**src/rtl/serial_add_ctrl_if.sv**
```systemverilog
// Request/response bundle for the bit-serial add/subtract sequencer.
// The requester owns start/sub/a/b and the sequencer owns the status and result.
interface serial_add_ctrl_if #(
   parameter int WIDTH = 64
);
   logic             start;
   logic             sub;
   logic [WIDTH-1:0] a;
   logic [WIDTH-1:0] b;
   logic             ready;
   logic             busy;
   logic             done;
   logic [WIDTH-1:0] result;
   logic             carry_out;
   logic             overflow;
   logic             zero;

   modport master (
      output start, sub, a, b,
      input  ready, busy, done, result, carry_out, overflow, zero
   );

   modport slave (
      input  start, sub, a, b,
      output ready, busy, done, result, carry_out, overflow, zero
   );
endinterface

```
**src/rtl/serial_add_ctrl.sv**
```systemverilog
// Bit-serial add/subtract sequencer driving one external 1-bit full adder,
// LSB first. It keeps the carry between bits and shifts the sum into result.
module serial_add_ctrl #(
   parameter  int WIDTH = 64,
   localparam int CNT_W = $clog2(WIDTH + 1)
) (
   input  logic               clk,
   input  logic               reset_n,
   serial_add_ctrl_if.slave   bus,
   output logic               fa_a,
   output logic               fa_b,
   output logic               fa_cin,
   input  logic               fa_sum,
   input  logic               fa_cout
);

   typedef enum logic [1:0] {IDLE, RUN, DONE} state_t;

   state_t           state_q, state_d;
   logic [WIDTH-1:0] a_sh_q, a_sh_d;
   logic [WIDTH-1:0] b_sh_q, b_sh_d;
   logic [WIDTH-1:0] result_q, result_d;
   logic [CNT_W-1:0] count_q, count_d;
   logic             carry_q, carry_d;
   logic             carry_out_q, carry_out_d;
   logic             overflow_q, overflow_d;
   logic             ready_q, ready_d;
   logic             busy_q, busy_d;
   logic             done_q, done_d;
   logic             run;
   logic             last_bit;

   assign run      = (state_q == RUN);
   assign last_bit = (count_q == CNT_W'(WIDTH - 1));

   // Adder inputs are forced low outside RUN so the shared adder sees quiet inputs.
   assign fa_a   = run & a_sh_q[0];
   assign fa_b   = run & b_sh_q[0];
   assign fa_cin = run & carry_q;

   always_comb begin
      state_d     = state_q;
      a_sh_d      = a_sh_q;
      b_sh_d      = b_sh_q;
      result_d    = result_q;
      count_d     = count_q;
      carry_d     = carry_q;
      carry_out_d = carry_out_q;
      overflow_d  = overflow_q;
      ready_d     = ready_q;
      busy_d      = busy_q;
      done_d      = 1'b0;
      case (state_q)
         IDLE, DONE: begin
            state_d = IDLE;
            ready_d = 1'b1;
            busy_d  = 1'b0;
            if (bus.start) begin
               // Subtract is A + ~B + 1: invert B here, seed carry with sub.
               state_d = RUN;
               a_sh_d  = bus.a;
               b_sh_d  = bus.b ^ {WIDTH{bus.sub}};
               carry_d = bus.sub;
               count_d = '0;
               ready_d = 1'b0;
               busy_d  = 1'b1;
            end
         end
         RUN: begin
            a_sh_d   = {1'b0, a_sh_q[WIDTH-1:1]};
            b_sh_d   = {1'b0, b_sh_q[WIDTH-1:1]};
            result_d = {fa_sum, result_q[WIDTH-1:1]};
            carry_d  = fa_cout;
            count_d  = count_q + CNT_W'(1);
            if (last_bit) begin
               state_d     = DONE;
               overflow_d  = carry_q ^ fa_cout;
               carry_out_d = fa_cout;
               ready_d     = 1'b1;
               busy_d      = 1'b0;
               done_d      = 1'b1;
            end
         end
         default: begin
            state_d = IDLE;
            ready_d = 1'b1;
            busy_d  = 1'b0;
         end
      endcase
   end

   always_ff @(posedge clk or negedge reset_n) begin
      if (!reset_n) begin
         state_q     <= IDLE;
         a_sh_q      <= '0;
         b_sh_q      <= '0;
         result_q    <= '0;
         count_q     <= '0;
         carry_q     <= 1'b0;
         carry_out_q <= 1'b0;
         overflow_q  <= 1'b0;
         ready_q     <= 1'b1;
         busy_q      <= 1'b0;
         done_q      <= 1'b0;
      end else begin
         state_q     <= state_d;
         a_sh_q      <= a_sh_d;
         b_sh_q      <= b_sh_d;
         result_q    <= result_d;
         count_q     <= count_d;
         carry_q     <= carry_d;
         carry_out_q <= carry_out_d;
         overflow_q  <= overflow_d;
         ready_q     <= ready_d;
         busy_q      <= busy_d;
         done_q      <= done_d;
      end
   end

   assign bus.ready     = ready_q;
   assign bus.busy      = busy_q;
   assign bus.done      = done_q;
   assign bus.result    = result_q;
   assign bus.carry_out = carry_out_q;
   assign bus.overflow  = overflow_q;
   assign bus.zero      = (result_q == '0);

endmodule
```
**src/flat_wrapper.sv**
```systemverilog
// flat-port wrapper written by rule: the top's interface ports become plain ports
module serial_add_ctrl_flat 
#(
   parameter  int WIDTH = 64,
   localparam int CNT_W = $clog2(WIDTH + 1)
)
  (clk, reset_n, fa_a, fa_b, fa_cin, fa_sum, fa_cout, bus_start, bus_sub, bus_a, bus_b, bus_ready, bus_busy, bus_done, bus_result, bus_carry_out, bus_overflow, bus_zero);
  serial_add_ctrl_if #(.WIDTH(WIDTH)) bus_i ();
  input  logic clk;
  input  logic reset_n;
  output logic fa_a;
  output logic fa_b;
  output logic fa_cin;
  input  logic fa_sum;
  input  logic fa_cout;
  input wire logic [$bits(bus_i.start)-1:0] bus_start;
  input wire logic [$bits(bus_i.sub)-1:0] bus_sub;
  input wire logic [$bits(bus_i.a)-1:0] bus_a;
  input wire logic [$bits(bus_i.b)-1:0] bus_b;
  output wire logic [$bits(bus_i.ready)-1:0] bus_ready;
  output wire logic [$bits(bus_i.busy)-1:0] bus_busy;
  output wire logic [$bits(bus_i.done)-1:0] bus_done;
  output wire logic [$bits(bus_i.result)-1:0] bus_result;
  output wire logic [$bits(bus_i.carry_out)-1:0] bus_carry_out;
  output wire logic [$bits(bus_i.overflow)-1:0] bus_overflow;
  output wire logic [$bits(bus_i.zero)-1:0] bus_zero;
  assign bus_i.start = bus_start;
  assign bus_i.sub = bus_sub;
  assign bus_i.a = bus_a;
  assign bus_i.b = bus_b;
  assign bus_ready = bus_i.ready;
  assign bus_busy = bus_i.busy;
  assign bus_done = bus_i.done;
  assign bus_result = bus_i.result;
  assign bus_carry_out = bus_i.carry_out;
  assign bus_overflow = bus_i.overflow;
  assign bus_zero = bus_i.zero;
  serial_add_ctrl #(.WIDTH(WIDTH)) u_core (.clk(clk), .reset_n(reset_n), .bus(bus_i), .fa_a(fa_a), .fa_b(fa_b), .fa_cin(fa_cin), .fa_sum(fa_sum), .fa_cout(fa_cout));
endmodule
```
**config.mk**
```make
export PLATFORM = ihp-sg13g2
export DESIGN_NAME = serial_add_ctrl_flat
export DESIGN_NICKNAME = d
export VERILOG_FILES = /design/src/rtl/serial_add_ctrl_if.sv /design/src/rtl/serial_add_ctrl.sv /design/src/flat_wrapper.sv
export SDC_FILE = /design/constraint.sdc
export NUM_CORES = 1
export LEC_CHECK = 0
export ABC_CLOCK_PERIOD_IN_PS = 1100
export BUFFER_PORTS_ARGS = -buffer_cell sg13g2_buf_2
export CORE_MARGIN = 22
export CORE_UTILIZATION = 56
export CTS_BUF_LIST = sg13g2_buf_4
export CTS_CLUSTER_SIZE = 5
export DETAILED_ROUTE_END_ITERATION = 10
export MAX_ROUTING_LAYER = Metal4
export PLACE_DENSITY = 0.83
export SLEW_MARGIN = 40
export SYNTH_ARGS = -nofsm -noshare
export SYNTH_HDL_FRONTEND = slang
export SYNTH_SLANG_ARGS = --single-unit
```
**constraint.sdc**
```tcl
create_clock -name clk -period 1.1 [get_ports clk]
set_input_delay 0.22 -clock clk [delete_from_list [all_inputs] [get_ports clk]]
set_output_delay 0.22 -clock clk [all_outputs]
set_load 0.05 [all_outputs]
```
Yosys cells after proc, flatten, opt, wreduce, memory -nomap -nowiden
Index checks and enable logic that the tools add are counted.
Cells by class
  $add $sub $neg: 1
  equal/unequal tests: 5
  mux-type cells: 19
  bitwise gates (word level): 5
  reduce and logical (&&, ||, !) cells: 6
Operator list (number)
  $pmux 64 s2: 2
  $mux 64: 2
  $logic_not 64->1: 1
  $xor 64x64->64: 1
  $pmux 7 s2: 1
  $mux 1: 8
  $add 7x1->7 const B: 1
  $eq 7x6->1 const B: 1
  $mux 7: 1
  $pmux 1 s2: 3
  $ne 2x2->1 const B: 2
  $pmux 2 s2: 1
  $reduce_and 2->1: 2
  $and 1x1->1: 3
  $eq 2x1->1 const B: 1
  $eq 2x2->1 const B: 1
  $logic_not 2->1: 1
  $mux 2: 1
  $reduce_bool 2->1: 1
  $reduce_or 2->1: 1
  $xor 1x1->1: 1
Word-level totals
  register bits after elaboration: 207
  bits of input ports: 134
  output and inout port bits: 73
  word-level logic and storage cells: 47

Longest topological paths before layout
Gate-level depths: netlist of the first run.
  depth in word-level cells: 4
  mapped depth: 6
  gate-level depth less buffers: 3

Worst setup path after synthesis of the first run
No wires, ideal clock.
  path kind: flip-flop to output port
  from: reg u_core.result_q[40] (netlist: u_core.bus.result[40])
  to: out bus_zero
  data arrival time: 1.317 ns
  required time: 0.880 ns
  setup slack: -0.437 ns
  cell stages (with the launch flop): 4
  buffers on the path: 0
  cell sequence: dfrbpq_1 -> nor4_1 -> nand4_1 -> nor4_1
On the way
  cells in the longest elaborated chain, start to end: 1
RTL lines
  start: declaration: line serial_add_ctrl.sv:22  | logic [WIDTH-1:0] result_q, result_d;
  start signal: assignment: line serial_add_ctrl.sv:109  | result_q <= result_d;
  $logic_not 64->1: line serial_add_ctrl.sv:126  | assign bus.zero = (result_q == '0);
  end: declaration: line flat_wrapper.sv:26  | output wire logic [$bits(bus_i.zero)-1:0] bus_zero;
No other way between the ends.

Final worst setup path of the first run
  from: reg u_core.result_q[37] (netlist: u_core.bus.result[37])
  to: out bus_zero
The elaborated chain is that of the path after synthesis.

==> results of run 1 <==
## routing by layer
layer,track usage (%),share of wire [%],vias to the layer above
Metal4,0.214,5.4,0
Metal3,16.1,41,354
Metal5,-,0,-
Metal2,27.1,53,4006
Metal1,-,-,3966
## worst paths after layout
check | start | end | slack [ns] | depth (start not counted)
min in group asynchronous | reset_n | u_core.b_sh_q[29]$_DFFE_PN0P_ | 0.20 | 2
max in group asynchronous | reset_n | u_core.bus.result[8]$_DFFE_PN0P_ | 0.51 | 3
min reg2reg | u_core.b_sh_q[37]$_DFFE_PN0P_ | u_core.b_sh_q[37]$_DFFE_PN0P_ | 0.30 | 2
max reg2reg | u_core.state_q[1]$_DFFE_PN0P_ | u_core.count_q[6]$_DFFE_PN0P_ | -0.02 | 7
min | bus_a[22] | u_core.a_sh_q[22]$_DFFE_PN0P_ | 0.03 | 3
max | u_core.bus.result[37]$_DFFE_PN0P_ | bus_zero | -0.45 | 4
## power by group through the flow
stage	Combinational, uW	Sequential (uW)	Clock, uW
final	12300	16100	3940
after floorplan	5070	17300	0
after CTS	10600	15900	3780
after global routing	13100	16300	4240
after detailed placement	9880	16000	0
after global placement	9580	15900	0
## worst max-delay path, stage by stage (launching register included)
cell and delay, ns:
dfrbpq_2 0.20, nor4_2 0.21, nand4_1 0.18, nor4_2 0.22, buf_8 0.14
## area by class of cell
| cell class | count | area [um2] | share of cell area, % |
|---|---|---|---|
| sequential | 206 | 10200 | 45.0 |
| multi-input combinational | 447 | 5500 | 24.2 |
| timing repair buffer | 428 | 5350 | 23.6 |
| clock buffer | 57 | 827 | 3.65 |
| inverter | 132 | 719 | 3.17 |
| clock inverter | 14 | 76.2 | 0.336 |
## metrics by stage
stage                     std cells  hold slack, ns  total power (uW)  utilization (%)
after floorplan                 847           0.267             22400                -
after global placement         1198           0.287             25500             69.2
after detailed placement       1200           0.288             25900             69.2
after CTS                      1277          0.0148             30300             73.8
after global routing           1284        -0.00146             33600             76.9
final                          1284          0.0302             32300             76.9
## sequential cells by signal (all words and copies together), names as in the netlist
register              count
u_core.bus.overflow       1
u_core.b_sh_q            64
u_core.count_q            7
u_core.bus.ready          1
u_core.bus.done           1
u_core.carry_q            1
u_core.bus.result        64
u_core.bus.carry_out      1
u_core.a_sh_q            64
u_core.state_q            2
## layout by cell type, fill, tap and decap left out, types with 14 or more instances in the layout
master / Yosys / layout
a22oi_1: 127 / 127
buf_1: 11 / 93
buf_2: 24 / 216
buf_4: 23 / 79
buf_8: 4 / 88
dfrbpq_1: 206 / 147
dfrbpq_2: 0 / 59
inv_1: 132 / 146
mux2_1: 69 / 69
nor4_2: 1 / 14
o21ai_1: 134 / 134
xor2_1: 64 / 64
## logic make-up (layout without fill, tap and decap cells)
family / after synthesis / in the layout / share of synthesized area (%)
muxes: 70 / 70 / 7.54
and+or+nand+nor: 48 / 48 / 2.88
AOI/OAI and AO/OA: 264 / 264 / 15.6
buffers and inverters: 194 / 631 / 8.57
DFF: 206 / 206 / 59.8
xor gates and xnor gates: 65 / 65 / 5.60
## repair_timing
item                                   in CTS  in global routing
hold buffers                                1                  2
gates cloned                                0                  0
setup endpoints to repair                  49                162
endpoints found under the hold margin       1                  2
setup buffers                               5                  7
gates resized for setup                    64                131
pin swaps                                  10                 12
==> results.toml, run 1 <==
[clock_tree]
cts_made_buffers = 51
cts_num_sinks = 206
cts_max_level = 3
clk_path_buf_depth = 3
cts_tree = "built"
clkLatencyLatePin_ns = 0.39
clk_pin_slew_ns = 0.05
root_buffer = "buf_4"

[layout]
antenna_cells = 0
finish.net_count = 1400
stdcell_area_um2 = 22700
nFillCells = 1022
drive_above_1_share_pct = 36.7
area_growth_pct = 34.4

[timing]
rsz0062_at_grt = "yes"
fin_crit_sh_pct = 141
drv_fanout = 0
drv_slew = 0
fin_crit_ns = 1.55
finalSetupViolCount = 8
fin_ws_ns = -0.455
worst_pin_slew_ns = 0.260
final.setup_skew_ns = 0.0247
finalHoldViolations = 0
setup_tns_ns = -0.875
slew-limit-headroom_pct = 89.6
fmaxAchievable_mhz = 643

[power]
leakagePower_uw = 0.658
p_int_uw = 22600
seq_power_share_pct = 49.8
p_switching_uw = 9750
max-vdd-ir-drop_mv = 46.2
p_comb_share_pct = 38.0
power.share.clock_pct = 12.2
p_per_area_nw_per_um2 = 1430
swShare_pct = 30.2

[placed_design]
dp_hpwl_mm = 28.6
postPlaceCellArea_um2 = 20400
numPortBuffers = 206
place.gp.congestion = 0.719
dp_slack_ns = -0.151

[floorplanning]
die_x_um = 218
core_area_um2 = 29500
die_area_um2 = 47300
taps = 0
initial_core_util_pct = 57.2
num_io_pins = 207
die_h_um = 218
fp-row-count = 45

[global_routing]
grt.total_usage_pct = 14.6
grt_pass1_vias = 8278
overflow = 0
grt_max_degree = 9
grt_pass1_wl_mm = 58.4
antenna_found_initial = 0

[setup_path]
arrival_ns = 1.33
cp-end-kind = "output port"
setup.worst_path.class = "reg2out"
cp.required_ns = 0.88
cp_max_fo = 2
startpoint_type = "flop"

[yosys]
synth_common_cells = "dfrbpq_1 (206), o21ai_1 (134), inv_1 (132)"
seq_area_frac_synth_pct = 59.8
syn_avg_cell_area_um2 = 19.9
synth.most_common_cell = "dfrbpq_1"
synth_fp_nets = 981
ys.flop_type = "dfrbpq_1"
yosysTopAreaCellShare_pct = 59.8
ys_seq_elements = 206
ys_warn_count = 1
ys_types = 27
synth_area_um2 = 16900
netlist_top_cells_area = "dfrbpq_1 (60%), a22oi_1 (8.2%), mux2_1 (7.4%)"
syn_inst = 847
synth_top_area_cell = "dfrbpq_1"

[route]
wl_metal3_mm = 17.6
drt_iter0_markers = 587
ant_nets = 0
drtPass1Iterations = 5
routed_via_density = 6.48
drt-total-wl_mm = 42.9
vias = 8326
drc_errors = 0
post_drt_wl_per_cell_um = 33.4
wl_metal4_mm = 2.31
metal2_length_mm = 22.9

[job]
cap_violations = 0

[worst_hold_path]
hp-class = "in2reg"

[run_status]
violations = "negative setup slack"
outcome = "finished with violations"
Power figures use the tool's default switching activity.
==> run 2, diff against run 1 <==
BUFFER_PORTS_ARGS = unset   (was -buffer_cell sg13g2_buf_2)
CORE_UTILIZATION = 60   (was 56)
DONT_BUFFER_PORTS = 1   (was unset)
GPL_TIMING_DRIVEN = 0   (was unset)
PLACE_DENSITY = 0.8   (was 0.83)
==> run 2 against run 1 <==
  * The flow finishes with violations (negative hold slack, negative setup slack)
  * Clock power up 1%
  * Largest cell class unchanged
  * Critical path type unchanged
  * Die area down 5.3%
  * First-iteration DRC count up 18%
==> results.toml, run 2 (same netlist as run 1, synthesis figures left out) <==
[run_status]
outcome = "finished with violations"
violations = "negative hold slack, negative setup slack"

[timing]
fin_crit_sh_pct = 164
fin_ws_ns = -0.709
fmaxAchievable_mhz = 553
worst_pin_slew_ns = 0.522
finalHoldViolations = 3
holdWs_ns = -0.0151
drv_slew = 0
drv_fanout = 0
rsz0062_at_grt = "yes"
fin_crit_ns = 1.81
slew-limit-headroom_pct = 79.2
finalSetupViolCount = 207
final.setup_skew_ns = 0.0158

[placed_design]
place.gp.congestion = 0.716
dp_hpwl_mm = 24.8
numPortBuffers = 0

[clock_tree]
cts_max_level = 3
cts_num_sinks = 206
cts_tree = "built"
clk_pin_slew_ns = 0.05
root_buffer = "buf_4"
cts_made_buffers = 51
clkLatencyLatePin_ns = 0.38
clk_path_buf_depth = 3

[global_routing]
grt.total_usage_pct = 17.0
antenna_found_initial = 0
overflow = 0
grt_pass1_vias = 7763
grt_pass1_wl_mm = 62.4
grt_max_degree = 207

[floorplanning]
taps = 0
die_h_um = 212
die_area_um2 = 44800
die_x_um = 212
core_area_um2 = 27900
initial_core_util_pct = 60.5
fp-row-count = 44
num_io_pins = 207

[setup_path]
startpoint_type = "flop"
cp_max_fo = 4
setup.worst_path.class = "reg2out"
cp.required_ns = 0.88
cp_slowest_cell = "nor4_2"
cp-end-kind = "output port"
path_cells = "nor4_2, nand4_1, nor4_2"
cp_common_cell = "nor4_2"
max_stage_delay_ns = 0.49
arrival_ns = 1.59

[layout]
finish.net_count = 1222
drive_above_1_share_pct = 26.8
mostFrequentLayoutCells = "inv_1 (143), dfrbpq_1 (142), o21ai_1 (134)"
nFillCells = 755
final_common_cell = "inv_1"
antenna_cells = 0
area_growth_pct = 38.3

[route]
wl_metal3_mm = 18.1
drt-total-wl_mm = 45.7
post_drt_wl_per_cell_um = 41.4
drt_iter0_markers = 695
ant_nets = 0
vias = 8063
metal2_length_mm = 23.9
drtPass1Iterations = 4
routed_via_density = 7.30
drc_errors = 0
wl_metal4_mm = 3.72

[power]
p_per_area_nw_per_um2 = 1520
max-vdd-ir-drop_mv = 27.8
leakagePower_uw = 0.569
power_uw = 35400

[job]
cap_violations = 0

[worst_hold_path]
hp-class = "in2async"
==> run 2: changes by cell type in the layout (fill, tap and decap cells not counted), sizes merged <==
| cell | delta |
|---|---|
| buf | -252 |
| dlygate4sd3 | +74 |
| inv | -2 |
==> run 2: worst paths after layout <==
check	slack, ns	cells past startpoint	start	to
setup / recovery	-0.71	3	u_core.bus.result[21]$_DFFE_PN0P_	bus_zero
hold / removal	-0.02	0	reset_n	u_core.b_sh_q[40]$_DFFE_PN0P_
setup reg to reg	-0.52	15	u_core.state_q[0]$_DFFE_PN0P_	u_core.bus.result[52]$_DFFE_PN0P_
hold reg to reg	0.30	2	u_core.b_sh_q[63]$_DFFE_PN0P_	u_core.b_sh_q[63]$_DFFE_PN0P_
max in group asynchronous	1.00	0	reset_n	u_core.a_sh_q[4]$_DFFE_PN0P_
min in group clk	0.03	2	bus_a[6]	u_core.a_sh_q[6]$_DFFE_PN0P_
==> run 2: worst max-delay path, delay by kind of cell, from the launching register on <==
kind	cells	cell delay, ns
flops	1	0.28
simple gates	3	0.94
==> run 2: per-layer routing <==
layer   vias up  share of wire, %  global-route usage [%]
Metal5        -                 0                       -
Metal3      460                40                    17.2
Metal4        0               8.1                    1.15
Metal1     3605                 -                       -
Metal2     3998                52                    32.6
==> run 2: area by class of cell <==
class | count | area, um2 | area share [%]
multi-input cells | 447 | 5540 | 23.7
flip-flops and latches | 206 | 10200 | 43.8
plain buffers | 49 | 1140 | 4.89
inverters | 132 | 719 | 3.08
clock buffers | 57 | 827 | 3.55
repair buffers | 201 | 4820 | 20.7
clock inverters | 12 | 70.8 | 0.303
==> run 2: what timing repair did <==
action / in CTS / in global routing
gates resized for setup: 270 / 100
setup endpoints to repair: 203 / 201
hold endpoints to repair: 66 / 12
pin swaps: 59 / 47
setup buffers: 38 / 37
hold buffers: 65 / 12
==> run 2: power by group <==
group          switching, uW  internal [uW]
Sequential              3270          14800
Combinational           5180           8160
Clock                   2040           1940
==> run 2: per-stage QoR <==
stage               utilization, %  setup slack [ns]  cells  setup TNS, ns  area, um2
floorplan                        -           -0.0912    847        -0.0912      17100
CTS                           79.9            -0.660   1072         -18.41      22300
global route                  83.7            -0.805   1104         -48.47      23300
global placement              61.2            -0.278    847         -0.486      17100
detailed placement            62.7            -0.782    904         -78.44      17500
finish                        83.7            -0.709   1104         -39.40      23300
==> run 3, diff against run 2 <==
--- a/config.mk
+++ b/config.mk
@@ -6,5 +6,5 @@
 export NUM_CORES = 1
 export LEC_CHECK = 0
-export ABC_CLOCK_PERIOD_IN_PS = 1100
+export ABC_AREA = 1
 export CORE_MARGIN = 22
 export CORE_UTILIZATION = 60
==> constraint.sdc (replaced) <==
create_clock -name clk -period 1.1 [get_ports clk]
set_input_delay 0.22 -clock clk [delete_from_list [all_inputs] [get_ports clk]]
set_output_delay 0.22 -clock clk [all_outputs]
set_load 0.1 [all_outputs]
==> run 3 against run 2 <==
  * The run still ends with negative hold slack, negative setup slack unresolved
  * Worst hold slack got worse by 0.021 ns
  * Count of clock-buffer cells in the layout did not move
  * Worst setup slack got worse by 0.019 ns
  * Register-to-register slack barely moved
  * Core utilization fell by 3.2 points
  * Highest routed layer unchanged
  * Flip-flop and latch count did not move
  * Sequential power fell by 43%
  * Largest cell class unchanged
  * Total power fell by 58%
  * Critical endpoint is now fa_a
  * Global-route usage rose by 0.30 points
  * Maximum frequency fell by 1.0%
  * Critical path type unchanged
==> results.toml, run 3 <==
[route]
ant_nets = 0
drc_errors = 0
routed_via_density = 6.91
drt_iter0_markers = 883
drt-total-wl_mm = 48.7
drtPass1Iterations = 5
post_drt_wl_per_cell_um = 35.4
vias = 9499

[power]
p_per_area_nw_per_um2 = 651
leakagePower_uw = 0.593
power_uw = 14900
max-vdd-ir-drop_mv = 26.5

[floorplanning]
fp-row-count = 44
taps = 0
initial_core_util_pct = 61.6
die_x_um = 215
num_io_pins = 207
die_area_um2 = 46000
core_area_um2 = 28300
die_h_um = 215

[yosys]
netlist_top_cells_area = "dfrbpq_1 (58%), nand2_1 (10%), o21ai_1 (10%)"
syn_avg_cell_area_um2 = 16.2
synth_comb_area_leader = "compound AO/OA/AOI/OAI gates"
ys_warn_count = 1
synth_area_um2 = 17400
syn_inst = 1076
synth-compound-area-share_pct = 17.7
seq_area_frac_synth_pct = 57.9
synth_common_cells = "nand2_1 (245), dfrbpq_1 (206), o21ai_1 (193)"
synth.most_common_cell = "nand2_1"
synth_xor_area_share_pct = 0.166
synth_top_area_cell = "dfrbpq_1"
synth-simple-area-share_pct = 15.6
ys.flop_type = "dfrbpq_1"
ys_seq_elements = 206
yosys-mux-area-fraction_pct = 0
ys_types = 25
yosysTopAreaCellShare_pct = 57.9
synth_fp_nets = 1210

[timing]
worst_pin_slew_ns = 0.463
fin_crit_ns = 1.83
final.setup_skew_ns = 0.0197
rsz0062_at_grt = "yes"
fmaxAchievable_mhz = 547
holdWs_ns = -0.0360
drv_slew = 0
drv_fanout = 0
fin_ws_ns = -0.729
finalHoldViolations = 10
slew-limit-headroom_pct = 81.5
fin_crit_sh_pct = 166
finalSetupViolCount = 211

[layout]
final_common_cell = "nand2_1"
area_growth_pct = 30.8
antenna_cells = 0
mostFrequentLayoutCells = "nand2_1 (223), o21ai_1 (193), dfrbpq_1 (141)"
finish.net_count = 1490
nFillCells = 893
drive_above_1_share_pct = 25.5
utilization_pct = 80.5

[clock_tree]
clk_pin_slew_ns = 0.05
cts_tree = "built"
cts_max_level = 3
clkLatencyLatePin_ns = 0.39
clk_path_buf_depth = 3
root_buffer = "buf_4"
cts_num_sinks = 206
cts_made_buffers = 51

[global_routing]
grt_pass1_wl_mm = 65.5
grt_max_degree = 207
grt_pass1_vias = 8854
antenna_found_initial = 0
overflow = 0
grt.total_usage_pct = 17.3

[setup_path]
cp-end-kind = "output port"
setup.worst_path.class = "reg2out"
cp.required_ns = 0.88
arrival_ns = 1.61
cp_max_fo = 3
startpoint_type = "flop"

[placed_design]
place.gp.congestion = 0.687
numPortBuffers = 0
dp_hpwl_mm = 27.5

[worst_hold_path]
hp-class = "in2async"

[run_status]
outcome = "finished with violations"
violations = "negative hold slack, negative setup slack"

[job]
cap_violations = 0
## run 3: where the power goes
group | total (uW) | switching (uW) | internal, uW
combinational | 541 | 210 | 330
clock | 3950 | 2000 | 1940
sequential | 10400 | 385 | 9980
## run 3: worst paths after layout
check / slack (ns) / startpoint / end / depth (start not counted)
worst max-delay path: -0.73 / u_core.state_q[0]$_DFFE_PN0P_ / fa_a / 8
worst min-delay path: -0.04 / reset_n / u_core.bus.result[56]$_DFFE_PN0P_ / 0
worst max register to register: -0.52 / u_core.state_q[0]$_DFFE_PN0P_ / u_core.b_sh_q[59]$_DFFE_PN0P_ / 15
worst min register to register: 0.30 / u_core.b_sh_q[63]$_DFFE_PN0P_ / u_core.b_sh_q[63]$_DFFE_PN0P_ / 2
max in group asynchronous: 0.70 / reset_n / u_core.bus.result[55]$_DFFE_PN0P_ / 1
min in group clk: 0.03 / bus_b[6] / u_core.b_sh_q[6]$_DFFE_PN0P_ / 3
## run 3: routing by layer
layer / vias up / wire length [um] / GRT usage [%]
Metal1: 4342 / - / -
Metal2: 4524 / 24000 / 31.5
Metal3: 633 / 20100 / 18.2
Metal4: 0 / 4600 / 1.94
Metal5: - / 0 / -
## run 3: stage by stage
stage                     cells  TNS [ns]  setup WS [ns]  instance area [um2]
after floorplan            1076    -0.601         -0.174                17700
after global placement     1076     -4.81         -0.256                17700
after detailed placement   1144   -133.46          -1.16                18200
after CTS                  1349    -81.63         -0.740                21500
after global routing       1375    -88.08         -0.789                22800
final                      1375    -78.49         -0.729                22800
## run 3: layout make-up
cell class | count | area (um2) | share of cell area (%)
Sequential cell | 206 | 10200 | 44.7
Inverter | 114 | 797 | 3.49
Clock inverter | 15 | 87.1 | 0.382
Buffer | 73 | 1200 | 5.24
Timing Repair Buffer | 227 | 3710 | 16.3
Clock buffer | 57 | 827 | 3.63
Multi-Input combinational cell | 683 | 5990 | 26.3
## run 3: timing repair
item,in CTS,in global routing
hold endpoints to repair,129,7
setup buffers,6,16
gates resized for setup,49,188
pin swaps,4,23
endpoints found under the setup margin,212,214
hold buffers,127,7
## run 3: critical path: stages, from the launching register on
cell and delay (ns):
dfrbpq_2 0.36, inv_4 0.07, nor2_2 0.10, buf_8 0.10
inv_8 0.03, buf_16 0.07, buf_16 0.07, buf_16 0.07
nor2_2 0.36
## run 3: cell families (layout without fill, tap and decap cells)
family,Yosys count,count (layout)
AOI/OAI and AO/OA,327,327
buffers and inverters,187,486
xor gates and xnor gates,2,2
DFF,206,206
and+or+nand+nor,354,354
